<file path="src/rtl/ps2_pkg.sv">
`timescale 1ns/1ps
`default_nettype none
// +------------------------------------------------------------------+
// | ps2_pkg : shared PS/2 timing constants, command codes, TX states |
// | Rev 1.0                                                          |
// +------------------------------------------------------------------+
package ps2_pkg;

    // Timing at a 50 MHz system clock
    localparam int unsigned PS2_INHIBIT_CYCLES = 5_000;    // 100 us
    localparam int unsigned PS2_SETUP_CYCLES   = 50;       // 1 us
    localparam int unsigned PS2_START_TIMEOUT  = 750_000;  // 15 ms
    localparam int unsigned PS2_PACKET_TIMEOUT = 100_000;  // 2 ms
    localparam int unsigned PS2_TIMER_W        = 20;

    localparam logic [7:0] PS2_CMD_SET_LEDS = 8'hED;
    localparam logic [7:0] PS2_CMD_RESET    = 8'hFF;
    localparam logic [7:0] PS2_CMD_ENABLE   = 8'hF4;

    typedef enum logic [3:0] {
        ST_IDLE       = 4'd0,
        ST_INHIBIT    = 4'd1,
        ST_REQ        = 4'd2,
        ST_WAIT_START = 4'd3,
        ST_SHIFT      = 4'd4,
        ST_WAIT_ACK   = 4'd5,
        ST_WAIT_IDLE  = 4'd6,
        ST_DONE       = 4'd7,
        ST_ERR        = 4'd8
    } ps2_tx_state_t;

    // Frame bits after the start bit, LSB first: data, odd parity, stop
    function automatic logic [9:0] ps2_tx_frame(input logic [7:0] data);
        return {1'b1, ~^data, data};
    endfunction

endpackage
`default_nettype wire

</file>
<file path="src/rtl/ps2_sync_edge.sv">
`timescale 1ns/1ps
`default_nettype none
// +------------------------------------------------------------------+
// | ps2_sync_edge : 2-flop pin synchronizer with falling-edge detect |
// | Rev 1.0                                                          |
// +------------------------------------------------------------------+
module ps2_sync_edge (
    input  logic clk,
    input  logic rst,
    input  logic i_pin,
    output logic o_sync,
    output logic o_fall
);

    logic r_meta;
    logic r_sync;
    logic r_prev;

    // Idle PS/2 lines float high, so reset to 1 to avoid a false edge
    always_ff @(posedge clk) begin
        if (rst) begin
            r_meta <= 1'b1;
            r_sync <= 1'b1;
            r_prev <= 1'b1;
        end else begin
            r_meta <= i_pin;
            r_sync <= r_meta;
            r_prev <= r_sync;
        end
    end

    assign o_sync = r_sync;
    assign o_fall = r_prev & ~r_sync;

endmodule
`default_nettype wire

</file>
<file path="src/rtl/ps2_host_tx.sv">
`timescale 1ns/1ps
`default_nettype none
// +------------------------------------------------------------------+
// | ps2_host_tx : PS/2 host-to-device command byte transmitter       |
// | Rev 1.0                                                          |
// +------------------------------------------------------------------+
module ps2_host_tx
    import ps2_pkg::*;
#(
    parameter int unsigned INHIBIT_CYCLES = PS2_INHIBIT_CYCLES,
    parameter int unsigned SETUP_CYCLES   = PS2_SETUP_CYCLES,
    parameter int unsigned START_TIMEOUT  = PS2_START_TIMEOUT,
    parameter int unsigned PACKET_TIMEOUT = PS2_PACKET_TIMEOUT
) (
    input  logic       CLOCK_50,
    input  logic       reset,
    input  logic [7:0] tx_data,
    input  logic       tx_valid,
    output logic       tx_ready,
    input  logic       ps2_clk_in,
    input  logic       ps2_dat_in,
    output logic       ps2_clk_pull,
    output logic       ps2_dat_pull,
    output logic       busy,
    output logic       tx_done,
    output logic       tx_error
);

    localparam int TW = PS2_TIMER_W;
    localparam logic [TW-1:0] c_inhibit_last = TW'(INHIBIT_CYCLES - 1);
    localparam logic [TW-1:0] c_setup_last   = TW'(SETUP_CYCLES - 1);
    localparam logic [TW-1:0] c_start_last   = TW'(START_TIMEOUT - 1);
    localparam logic [TW-1:0] c_packet_last  = TW'(PACKET_TIMEOUT - 1);

    ps2_tx_state_t r_state;
    ps2_tx_state_t w_state_nxt;
    logic [9:0]    r_shift;
    logic [9:0]    w_shift_nxt;
    logic [3:0]    r_bit_cnt;
    logic [3:0]    w_bit_cnt_nxt;
    logic [TW-1:0] r_timer;
    logic          r_dat_pull;
    logic          w_dat_pull_nxt;
    logic          w_timer_clr;
    logic          w_pkt_cur;
    logic          w_pkt_nxt;
    logic          w_clk_sync;
    logic          w_clk_fall;
    logic          w_dat_sync;
    logic          w_dat_fall_unused;

    ps2_sync_edge u_clk_sync (
        .clk    (CLOCK_50),
        .rst    (reset),
        .i_pin  (ps2_clk_in),
        .o_sync (w_clk_sync),
        .o_fall (w_clk_fall)
    );

    ps2_sync_edge u_dat_sync (
        .clk    (CLOCK_50),
        .rst    (reset),
        .i_pin  (ps2_dat_in),
        .o_sync (w_dat_sync),
        .o_fall (w_dat_fall_unused)
    );

    always_comb begin
        w_state_nxt    = r_state;
        w_shift_nxt    = r_shift;
        w_bit_cnt_nxt  = r_bit_cnt;
        w_dat_pull_nxt = r_dat_pull;

        case (r_state)
            ST_IDLE: begin
                if (tx_valid) begin
                    w_shift_nxt = ps2_tx_frame(tx_data);
                    w_state_nxt = ST_INHIBIT;
                end
            end
            ST_INHIBIT: begin
                if (r_timer >= c_inhibit_last) begin
                    w_state_nxt    = ST_REQ;
                    w_dat_pull_nxt = 1'b1;  // start bit
                end
            end
            ST_REQ: begin
                if (r_timer >= c_setup_last) begin
                    w_state_nxt = ST_WAIT_START;
                end
            end
            ST_WAIT_START: begin
                if (r_timer >= c_start_last) begin
                    w_state_nxt = ST_ERR;
                end else if (w_clk_fall) begin
                    w_dat_pull_nxt = ~r_shift[0];
                    w_shift_nxt    = {1'b1, r_shift[9:1]};
                    w_bit_cnt_nxt  = 4'd1;
                    w_state_nxt    = ST_SHIFT;
                end
            end
            ST_SHIFT: begin
                // Timeout outranks a coincident clock fall
                if (r_timer >= c_packet_last) begin
                    w_state_nxt = ST_ERR;
                end else if (w_clk_fall) begin
                    w_dat_pull_nxt = ~r_shift[0];
                    w_shift_nxt    = {1'b1, r_shift[9:1]};
                    w_bit_cnt_nxt  = r_bit_cnt + 4'd1;
                    if (r_bit_cnt == 4'd9) begin
                        w_state_nxt = ST_WAIT_ACK;
                    end
                end
            end
            ST_WAIT_ACK: begin
                if (r_timer >= c_packet_last) begin
                    w_state_nxt = ST_ERR;
                end else if (w_clk_fall) begin
                    w_state_nxt = w_dat_sync ? ST_ERR : ST_WAIT_IDLE;
                end
            end
            ST_WAIT_IDLE: begin
                if (r_timer >= c_packet_last) begin
                    w_state_nxt = ST_ERR;
                end else if (w_clk_sync && w_dat_sync) begin
                    w_state_nxt = ST_DONE;
                end
            end
            ST_DONE:  w_state_nxt = ST_IDLE;
            ST_ERR:   w_state_nxt = ST_IDLE;
            default:  w_state_nxt = ST_IDLE;
        endcase

        if (w_state_nxt == ST_ERR || w_state_nxt == ST_IDLE) begin
            w_dat_pull_nxt = 1'b0;
        end
    end

    // One packet timer runs from the first fall through ack and line idle
    assign w_pkt_cur = (r_state == ST_SHIFT) || (r_state == ST_WAIT_ACK) ||
                       (r_state == ST_WAIT_IDLE);
    assign w_pkt_nxt = (w_state_nxt == ST_SHIFT) || (w_state_nxt == ST_WAIT_ACK) ||
                       (w_state_nxt == ST_WAIT_IDLE);
    assign w_timer_clr = (w_state_nxt != r_state) && !(w_pkt_cur && w_pkt_nxt);

    always_ff @(posedge CLOCK_50) begin
        if (reset) begin
            r_state    <= ST_IDLE;
            r_shift    <= '0;
            r_bit_cnt  <= '0;
            r_dat_pull <= 1'b0;
            r_timer    <= '0;
        end else begin
            r_state    <= w_state_nxt;
            r_shift    <= w_shift_nxt;
            r_bit_cnt  <= w_bit_cnt_nxt;
            r_dat_pull <= w_dat_pull_nxt;
            if (w_timer_clr) begin
                r_timer <= '0;
            end else if (r_timer != '1) begin
                r_timer <= r_timer + 1'b1;
            end
        end
    end

    assign tx_ready     = (r_state == ST_IDLE);
    assign busy         = (r_state != ST_IDLE);
    assign ps2_clk_pull = (r_state == ST_INHIBIT) || (r_state == ST_REQ);
    assign ps2_dat_pull = r_dat_pull;
    assign tx_done      = (r_state == ST_DONE);
    assign tx_error     = (r_state == ST_ERR);

endmodule
`default_nettype wire

</file>
<file path="config.mk">
export PLATFORM = ihp-sg13g2
export DESIGN_NAME = ps2_host_tx
export DESIGN_NICKNAME = d
export VERILOG_FILES = /design/src/rtl/ps2_pkg.sv /design/src/rtl/ps2_sync_edge.sv /design/src/rtl/ps2_host_tx.sv
export SDC_FILE = /design/constraint.sdc
export NUM_CORES = 1
export LEC_CHECK = 0
export BUFFER_PORTS_ARGS = -buffer_cell sg13g2_buf_4
export CAP_MARGIN = 15
export CORE_UTILIZATION = 54
export DETAILED_ROUTE_END_ITERATION = 8
export PLACE_DENSITY = 0.88
export SYNTH_ARGS = -nofsm -noshare
export SYNTH_HDL_FRONTEND = slang
export SYNTH_SLANG_ARGS = --single-unit
</file>
<file path="constraint.sdc">
create_clock -name CLOCK_50 -period 1.33 [get_ports CLOCK_50]
set_input_delay 0.133 -clock CLOCK_50 [delete_from_list [all_inputs] [get_ports CLOCK_50]]
set_output_delay 0.133 -clock CLOCK_50 [all_outputs]
set_load 0.05 [all_outputs]
</file>
==> flow_summary.yaml, run 1 <==
synthesis:
  synthDistinctLibCells: 31
  yosysWarnings: 1
  post_synth_inst_count: 315
  synth_top_area_share_pct: 44.9
  syn_area_per_cell_um2: 15.2
  ys_seq_area_share_pct: 44.9
  ys_ff_latch: 44
  synth_area_leaders: "dfrbpq_1, a221oi_1, a21oi_1, nor3_1, nor2_1"
  netlist_area_mm2: 0.00480
  yosysTopAreaCell: "dfrbpq_1"
timing:
  drv_fanout: 0
  fin_skew_ps: 10.2
  layout_worst_path_cycle_share_pct: 131
  rsz0062_at_grt: "true"
  tightest_slew_ps: 258
  maxSlewViolCount: 0
  setup_slack_ps: -414
  slew_headroom_pct: 89.7
  setup_viol_count_final: 37
  layout_min_cycle_time_ps: 1740
  hold_viol_final: 0
  maxClockFrequency_ghz: 0.573
clock_tree:
  ctsHoldBuffers: 0
  clock_path_buffers: 2
  cts-buffers-inserted: 9
  cts_root_buf: "buf_4"
  cts.htree.levels: 3
  clock_latency_ps: 240
  cts_num_sinks: 44
  cts_tree: "done"
  clkSlewWorstSetupHoldPaths_ps: 50
die:
  die_area_mm2: 0.0167
  fp.dieH_um: 129
  rows: 24
  coreArea_mm2: 0.00849
  die_w_um: 129
  ios: 19
  start_util_pct: 56.5
  tapCellCount: 0
critical_path:
  worstPathArrival_ps: 1850
  setup.worst_path.start: "r_timer[14]"
  cpMostUsedCell: "buf_1"
  cpMaxStageDelayCell: "dfrbpq_1"
  critical_path_required_ps: 1440
  crit_fanout: 5
  crit_chain: "buf_1, nor4_2, nand3_1, nor2_1, nand2_1, and3_1, o21ai_1, buf_4, buf_8, buf_1, a21oi_1"
  critical_path.startpoint_type: "flop"
  path_class: "flop to flop"
  worst-path-stages: 11
  critPathTopFamily: "simple AND/OR/NAND/NOR gates"
  cpPeakStageDelay_ps: 220
  crit_end: "r_timer[2]"
  r2r_cells: 11
  end_kind: "flop"
  crit_buf_inv: 4
  r2r_start: "r_timer[14]"
  rrSetupSlack_ps: -410
  r2r-end: "r_timer[2]"
route:
  dr_total_vias: 3498
  ant_nets: 0
  vias_per_cell: 6.78
  dr.max_layer_used: "Metal5"
  firstDrtPassIters: 5
  routed_wl_um: 14600
  drtIter0Drc: 393
  wl_per_cell_um: 28.3
  drc: 0
  wirelength_metal2_um: 7030
  metal4_length_um: 2290
  dr_wl_metal3_um: 5200
place:
  dp_hpwl_um: 8640
  gp_congestion: 0.474
  place_inst: 483
  io_buffers: 18
finish:
  drive_above_1_share_pct: 21.9
  final_common_cell: "buf_1"
  n_antenna_cell: 0
  stdcell_count: 516
  seq_area_mm2: 0.00217
  nets: 526
  syn2layout_area_growth_pct: 43.9
  multi_input_area_mm2: 0.00272
  fill_cells: 286
  layout_common_cells: "buf_1, tiehi, dfrbpq_1"
run_status:
  violations: "setup timing"
  status: "complete, but fails checks"
hold_path:
  hold_class: "input pin to flop"
global_routing:
  antenna_found_initial: 0
  grt_pass1_wl_um: 19600
  grt_overflow: 0
  grt.total_usage_pct: 10.5
  grt_max_degree: 9
  first_global_vias: 3085
pwr:
  leakagePower_nw: 154
  power_w: 0.00273
  p_per_area_mw_per_mm2: 395
  peakVddDrop_mv: 6.61
job:
  max_cap_violations: 0
worst min-delay path by stage:
stage	endpoint	start	slack (ps)	cells after the start
2_1_floorplan	u_clk_sync.r_meta	ps2_clk_in	240	1
3_3_place_gp	u_dat_sync.o_sync	u_dat_sync.r_meta	270	1
3_5_place_dp	u_clk_sync.o_sync	u_clk_sync.r_meta	270	1
4_1_cts	u_clk_sync.r_meta	ps2_clk_in	70	2
5_1_grt	u_dat_sync.r_meta	ps2_dat_in	50	2
6_report	u_dat_sync.r_meta	ps2_dat_in	80	2
power breakdown:
group,switching (W),internal [W]
clock,0.000329,0.000267
combinational,0.000166,0.000121
sequential,0.0000219,0.00182
area by class of cell:
cell class | instances | share of cell area, %
sequential | 44 | 31.5
inverter | 16 | 1.26
multi-input combinational | 239 | 39.4
timing repair buffer | 159 | 20.9
clock buffer | 10 | 2.00
clock inverter | 4 | 0.315
tie | 44 | 4.63
synth_stat cells:
cell      count
nand3b_1      2
nor2_1       25
nand4_1       7
inv_1        16
or2_1         6
nor4_2        1
mux2_1        2
a22oi_1       2
nor2b_1      13
buf_4         1
tiehi         1
xnor2_1       7
xor2_1        8
buf_2         5
buf_1         9
nor4_1       10
nand3_1      16
a21o_1        2
nor3_1       29
or4_1         4
nand2b_1      8
dfrbpq_1     44
and3_1        2
and2_1        9
and4_1        3
a21oi_1      31
nand2_1      18
a221oi_1     21
nand2_2       1
or3_1         2
o21ai_1      10
per-layer routing:
layer	up-vias	track usage, %
Metal5	-	0
Metal4	17	1.54
Metal3	344	14.0
Metal2	1602	28.5
Metal1	1535	-
registers in the layout (all words and copies together) (netlist names):
| name | cells |
|---|---|
| ps2_dat_pull | 1 |
| u_dat_sync.o_sync | 1 |
| u_clk_sync.r_meta | 1 |
| r_shift | 10 |
| u_dat_sync.r_meta | 1 |
| r_timer | 20 |
| u_clk_sync.r_prev | 1 |
| u_clk_sync.o_sync | 1 |
| r_bit_cnt | 4 |
| r_state | 4 |
stage by stage:
| step | area [um^2] | setup slack, ps | TNS [ps] | hold slack [ps] | utilization, % |
|---|---|---|---|---|---|
| 6_report | 6900 | -414 | -11200 | 79.4 | 81.3 |
| 5_1_grt | 6900 | -504 | -14950 | 51.7 | 81.3 |
| 4_1_cts | 6700 | -225 | -5990 | 68.2 | 79.0 |
| 3_5_place_dp | 6260 | -303 | -7590 | 270 | 73.7 |
| 3_3_place_gp | 6260 | -244 | -5310 | 269 | 73.7 |
| 2_1_floorplan | 5160 | -255 | -5130 | 238 | - |
kinds of logic (layout without fill, tap and decap cells):
kind of cell / Yosys count / count (layout) / synth area share [%]
and+or+nand+nor: 156 / 156 / 30.1
AOI/OAI and AO/OA: 66 / 66 / 15.1
DFF: 44 / 44 / 44.9
buffers and inverters: 31 / 189 / 4.43
xor gates and xnor gates: 15 / 15 / 4.54
muxes: 2 / 2 / 0.757
other: 1 / 44 / 0.151
timing repair:
item,CTS,global route
setup endpoints to repair,36,39
pin swaps,24,23
setup buffers,12,13
gates resized for setup,33,28
(Power assumes the default switching activity.)
==> run 2: changes to the inputs <==
--- a/config.mk
+++ b/config.mk
@@ -7,7 +7,9 @@
 export LEC_CHECK = 0
 export BUFFER_PORTS_ARGS = -buffer_cell sg13g2_buf_4
 export CAP_MARGIN = 15
-export CORE_UTILIZATION = 54
+export CELL_PAD_IN_SITES_DETAIL_PLACEMENT = 1
+export CELL_PAD_IN_SITES_GLOBAL_PLACEMENT = 1
+export CORE_UTILIZATION = 43
 export DETAILED_ROUTE_END_ITERATION = 8
 export PLACE_DENSITY = 0.88
 export SYNTH_ARGS = -nofsm -noshare
==> flow_summary.yaml, run 2 (synthesized netlist as in run 1, its figures left out) <==
die:
  start_util_pct: 44.7
  fp.dieH_um: 141
  rows: 27
  coreArea_mm2: 0.0107
  tapCellCount: 0
  ios: 19
  die_area_mm2: 0.0198
  die_w_um: 141
critical_path:
  critPathTopFamily: "compound AO/OA/AOI/OAI gates"
  cpMaxStageDelayCell: "a221oi_1"
  crit_chain: "and2_1, o21ai_1, a221oi_1, or4_1, and3_1, o21ai_1, buf_4, a221oi_1"
  crit_buf_inv: 1
  critical_path.startpoint_type: "flop"
  cpPeakStageDelay_ps: 390
  rrSetupSlack_ps: -500
  end_kind: "flop"
  path_class: "flop to flop"
  worstPathArrival_ps: 1910
  critical_path_required_ps: 1410
  crit_fanout: 7
finish:
  n_antenna_cell: 0
  multi_input_area_mm2: 0.00271
  final_common_cell: "buf_1"
  largest_reg_flops: 20
  seq_area_mm2: 0.00218
  layout_common_cells: "buf_1, tiehi, dfrbpq_1"
  reg_top3: "r_timer x20, r_shift x10"
  utilization_pct: 65.5
  fill_cells: 749
  regMostFlops: "r_timer"
  drive_above_1_share_pct: 22.9
  nets: 533
  stdcell_count: 525
  syn2layout_area_growth_pct: 46.5
timing:
  hold_ws_ps: 73.1
  tightest_slew_ps: 423
  rsz0062_at_grt: "true"
  maxSlewViolCount: 0
  fin_setup_tns_ps: -16430
  hold_viol_final: 0
  fin_skew_ps: 8.99
  setup_viol_count_final: 39
  setup_slack_ps: -497
  layout_min_cycle_time_ps: 1830
  maxClockFrequency_ghz: 0.547
  drv_fanout: 0
  layout_worst_path_cycle_share_pct: 137
  slew_headroom_pct: 83.1
pwr:
  peakVddDrop_mv: 6.28
  leakagePower_nw: 206
  p_per_area_mw_per_mm2: 397
clock_tree:
  clock_latency_ps: 240
  cts-buffers-inserted: 9
  ctsHoldBuffers: 0
  cts_root_buf: "buf_4"
  clock_path_buffers: 2
  clkSlewWorstSetupHoldPaths_ps: 50
  cts_tree: "done"
  cts.htree.levels: 3
  cts_num_sinks: 44
place:
  dp_hpwl_um: 9750
  place_inst: 475
  gp_congestion: 0.455
  io_buffers: 18
route:
  wirelength_metal2_um: 9400
  routed_wl_um: 19000
  drc: 0
  dr_total_vias: 3717
  firstDrtPassIters: 4
  metal4_length_um: 2700
  wl_per_cell_um: 36.1
  drtIter0Drc: 523
  ant_nets: 0
  dr_wl_metal3_um: 6820
  vias_per_cell: 7.08
global_routing:
  grt_pass1_wl_um: 26600
  grt_max_degree: 9
  antenna_found_initial: 0
  grt_overflow: 0
  grt.total_usage_pct: 12.4
  first_global_vias: 3539
run_status:
  status: "complete, but fails checks"
  violations: "setup timing"
job:
  max_cap_violations: 0
hold_path:
  hold_class: "input pin to flop"
-- run 2: cell types whose count changed in the layout (fill, tap and decap cells not counted), sizes merged --
| cell | previous run | this run |
|---|---|---|
| buf | 169 | 178 |
-- run 2: metal layers --
layer	GRT usage, %	share of wire (%)	vias to the layer above
Metal1	-	-	1552
Metal2	34.1	50	1806
Metal3	15.6	36	347
Metal4	2.38	14	12
Metal5	0	0.19	-
-- run 2: report_power, final --
group	total, W	internal, W	switching [W]
Clock	0.000647	0.000284	0.000363
Combinational	0.000301	0.000126	0.000174
Sequential	0.00184	0.00182	0.0000220
Total	0.00279	0.00223	0.000559
-- run 2: final cells by class --
class	instances	share of cell area, %
Sequential cell	44	31.0
Timing Repair Buffer	166	22.1
Clock buffer	12	2.17
Clock inverter	4	0.310
Inverter	16	1.27
Multi-Input combinational cell	239	38.6
Tie cell	44	4.54
-- run 2: metrics by stage --
step                total power, W  area (um^2)  setup WS [ps]
global route               0.00286         7030           -559
finish                     0.00279         7030           -497
floorplan                  0.00200         5160           -255
detailed placement         0.00209         6200           -359
global placement           0.00208         6200           -253
CTS                        0.00271         6840           -290
-- run 2: path summary, 6_finish.rpt --
path                      from           endpoint  cells after the start
max reg2reg        r_timer[10]         r_timer[3]                      8
min                 ps2_clk_in  u_clk_sync.r_meta                      2
min reg2reg  u_dat_sync.r_meta  u_dat_sync.o_sync                      1
max                r_timer[10]         r_timer[3]                      8
-- run 2: what timing repair did --
action / in CTS / in global routing
pin swaps: 42 / 28
setup buffers: 31 / 9
resized for setup: 43 / 29
endpoints found under the setup margin: 39 / 41
==> run 3: changes to the inputs <==
--- a/config.mk
+++ b/config.mk
@@ -5,13 +5,14 @@
 export SDC_FILE = /design/constraint.sdc
 export NUM_CORES = 1
 export LEC_CHECK = 0
+export ABC_AREA = 1
 export BUFFER_PORTS_ARGS = -buffer_cell sg13g2_buf_4
 export CAP_MARGIN = 15
 export CELL_PAD_IN_SITES_DETAIL_PLACEMENT = 1
 export CELL_PAD_IN_SITES_GLOBAL_PLACEMENT = 1
 export CORE_UTILIZATION = 43
 export DETAILED_ROUTE_END_ITERATION = 8
-export PLACE_DENSITY = 0.88
+export PLACE_DENSITY = 0.89
 export SYNTH_ARGS = -nofsm -noshare
 export SYNTH_HDL_FRONTEND = slang
 export SYNTH_SLANG_ARGS = --single-unit
==> flow_summary.yaml, run 3 <==
run_status:
  status: "complete, but fails checks"
  violations: "setup timing"
die:
  die_area_mm2: 0.0208
  start_util_pct: 44.5
  die_w_um: 144
  tapCellCount: 0
  fp.dieH_um: 144
  coreArea_mm2: 0.0115
  ios: 19
  rows: 28
timing:
  rsz0062_at_grt: "true"
  layout_min_cycle_time_ps: 1910
  maxSlewViolCount: 0
  maxClockFrequency_ghz: 0.523
  drv_fanout: 0
  fin_skew_ps: 17.8
  setup_viol_count_final: 39
  tightest_slew_ps: 316
  layout_worst_path_cycle_share_pct: 144
  hold_ws_ps: 48.8
  setup_slack_ps: -581
  hold_viol_final: 0
  slew_headroom_pct: 87.4
clock_tree:
  cts.htree.levels: 3
  clock_path_buffers: 2
  cts-buffers-inserted: 9
  cts_tree: "done"
  cts_num_sinks: 44
  clkSlewWorstSetupHoldPaths_ps: 50
  ctsHoldBuffers: 0
  clock_latency_ps: 250
  cts_root_buf: "buf_4"
route:
  wl_per_cell_um: 32.9
  vias_per_cell: 6.43
  dr_total_vias: 3777
  ant_nets: 0
  metal4_length_um: 2420
  drtIter0Drc: 478
  firstDrtPassIters: 4
  routed_wl_um: 19300
  dr_wl_metal3_um: 6970
  drc: 0
  wirelength_metal2_um: 9930
pwr:
  peakVddDrop_mv: 7.74
  power_frac_clock_pct: 22.4
  p_switching_w: 0.000589
  p_seq_share_pct: 65.0
  p_int_w: 0.00223
  p_per_area_mw_per_mm2: 380
  swShare_pct: 20.9
  pwr-share-comb_pct: 12.6
  leakagePower_nw: 221
job:
  max_cap_violations: 0
critical_path:
  setup.worst_path.start: "r_timer[10]"
  cpMaxStageDelayCell: "dfrbpq_1"
  worstPathArrival_ps: 2010
  end_kind: "flop"
  worst-path-stages: 17
  cpPeakStageDelay_ps: 230
  crit_fanout: 8
  path_class: "flop to flop"
  r2r_cells: 17
  crit_buf_inv: 4
  crit_chain: "inv_1, nand3_1, inv_2, buf_1, nor2_1, nand2_1, nand2_1, nor2_1, nor2_1, nor2b_2, nand2_2, nand2_2, nand2_2, nor2_2, nor2_2, buf_8, nor3_2"
  critical_path_required_ps: 1430
  r2r_start: "r_timer[10]"
  critPathTopFamily: "simple AND/OR/NAND/NOR gates"
  critical_path.startpoint_type: "flop"
synthesis:
  synth.area.mux_share_pct: 0
  synthDistinctLibCells: 31
  yosysWarnings: 1
  yosysTopAreaCell: "dfrbpq_1"
  synth-xor-area-share_pct: 3.67
  synth_compound_area_share_pct: 8.41
  yosys.area_share.simple_pct: 38.3
  post_synth_inst_count: 370
  synthTopCellsByCount: "nand2_1, nor2_1, dfrbpq_1"
  synth.most_common_cell: "nand2_1"
  synth_area_leaders: "dfrbpq_1, nand2_1, nor3_2, nor2_1, o21ai_1"
  syn_area_per_cell_um2: 13.9
  synth_top_area_share_pct: 42.0
  ys_ff_latch: 44
  synth_comb_area_leader: "simple AND/OR/NAND/NOR gates"
  synth_top_flop_cell: "dfrbpq_1"
  ys_seq_area_share_pct: 42.0
  netlist_area_mm2: 0.00513
global_routing:
  grt_pass1_wl_um: 24500
  first_global_vias: 3523
  antenna_found_initial: 0
  grt_overflow: 0
  grt_max_degree: 9
  grt.total_usage_pct: 10.3
finish:
  largest_reg_flops: 20
  reg_top3: "r_timer x20, r_shift x10"
  drive_above_1_share_pct: 30.3
  syn2layout_area_growth_pct: 44.6
  layout_common_cells: "buf_1, nand2_1, tiehi"
  final_common_cell: "buf_1"
  fill_cells: 860
  regMostFlops: "r_timer"
  n_antenna_cell: 0
  nets: 598
  fin_area_mm2: 0.00742
place:
  placed_area_mm2: 0.00651
  gp_congestion: 0.491
  dp_hpwl_um: 9300
  io_buffers: 18
hold_path:
  hold_class: "input pin to flop"
  whs_path_depth: 2
  hp-start: "reset"
run 3: power groups by stage:
stage | Clock [W] | Combinational, W | Sequential [W]
finish | 0.000633 | 0.000354 | 0.00184
global placement | 0 | 0.000257 | 0.00185
floorplan | 0 | 0.000179 | 0.00185
CTS | 0.000595 | 0.000293 | 0.00183
detailed placement | 0 | 0.000269 | 0.00186
global route | 0.000689 | 0.000379 | 0.00184
run 3: worst paths after layout:
| kind | end | slack [ps] |
|---|---|---|
| worst min-delay path | r_shift[9] | 50 |
| worst min register to register | u_dat_sync.o_sync | 280 |
| worst max register to register | r_timer[0] | -580 |
| worst max-delay path | r_timer[0] | -580 |
run 3: per-stage QoR:
step	setup TNS [ps]	cells	utilization, %	power, W	setup slack [ps]
after floorplan	-1320	413	-	0.00203	-72.0
after global placement	-7310	536	56.5	0.00211	-247
after detailed placement	-8010	536	56.5	0.00212	-263
after CTS	-8340	574	60.6	0.00272	-273
after global routing	-20360	587	64.4	0.00290	-646
final	-17690	587	64.4	0.00282	-581
run 3: area by class of cell:
class	instances	area, um^2	share of cell area [%]
clock inverters	4	21.8	0.293
clock buffers	9	131	1.76
inverters	45	288	3.89
multi-input cells	272	2840	38.3
tie cells	44	319	4.30
flip-flops and latches	44	2180	29.3
repair buffers	169	1640	22.1
run 3: metal layers:
layer | GRT usage (%) | vias up | share of wire, %
Metal4 | 1.10 | 6 | 13
Metal3 | 13.6 | 309 | 36
Metal1 | - | 1625 | -
Metal2 | 28.7 | 1837 | 51
Metal5 | 0 | - | 0.036
run 3: kinds of logic after synthesis:
logic type / count (synthesis)
flops: 44
buf+inv: 53
simple gates: 212
compound gates: 47
other cells: 1
xor+xnor: 13
run 3: worst register-to-register path: cells and delay by family, from the launching register on:
family        cells  stage delay (ps)
buf+inv           4              330
simple gates     13             1210
flops             1              230
run 3: what timing repair did:
item | 4_1_cts | 5_1_grt
resized for setup | 32 | 65
endpoints found under the hold margin | 0 | 0
endpoints found under the setup margin | 37 | 40
pin swaps | 17 | 20
setup buffers | 28 | 19
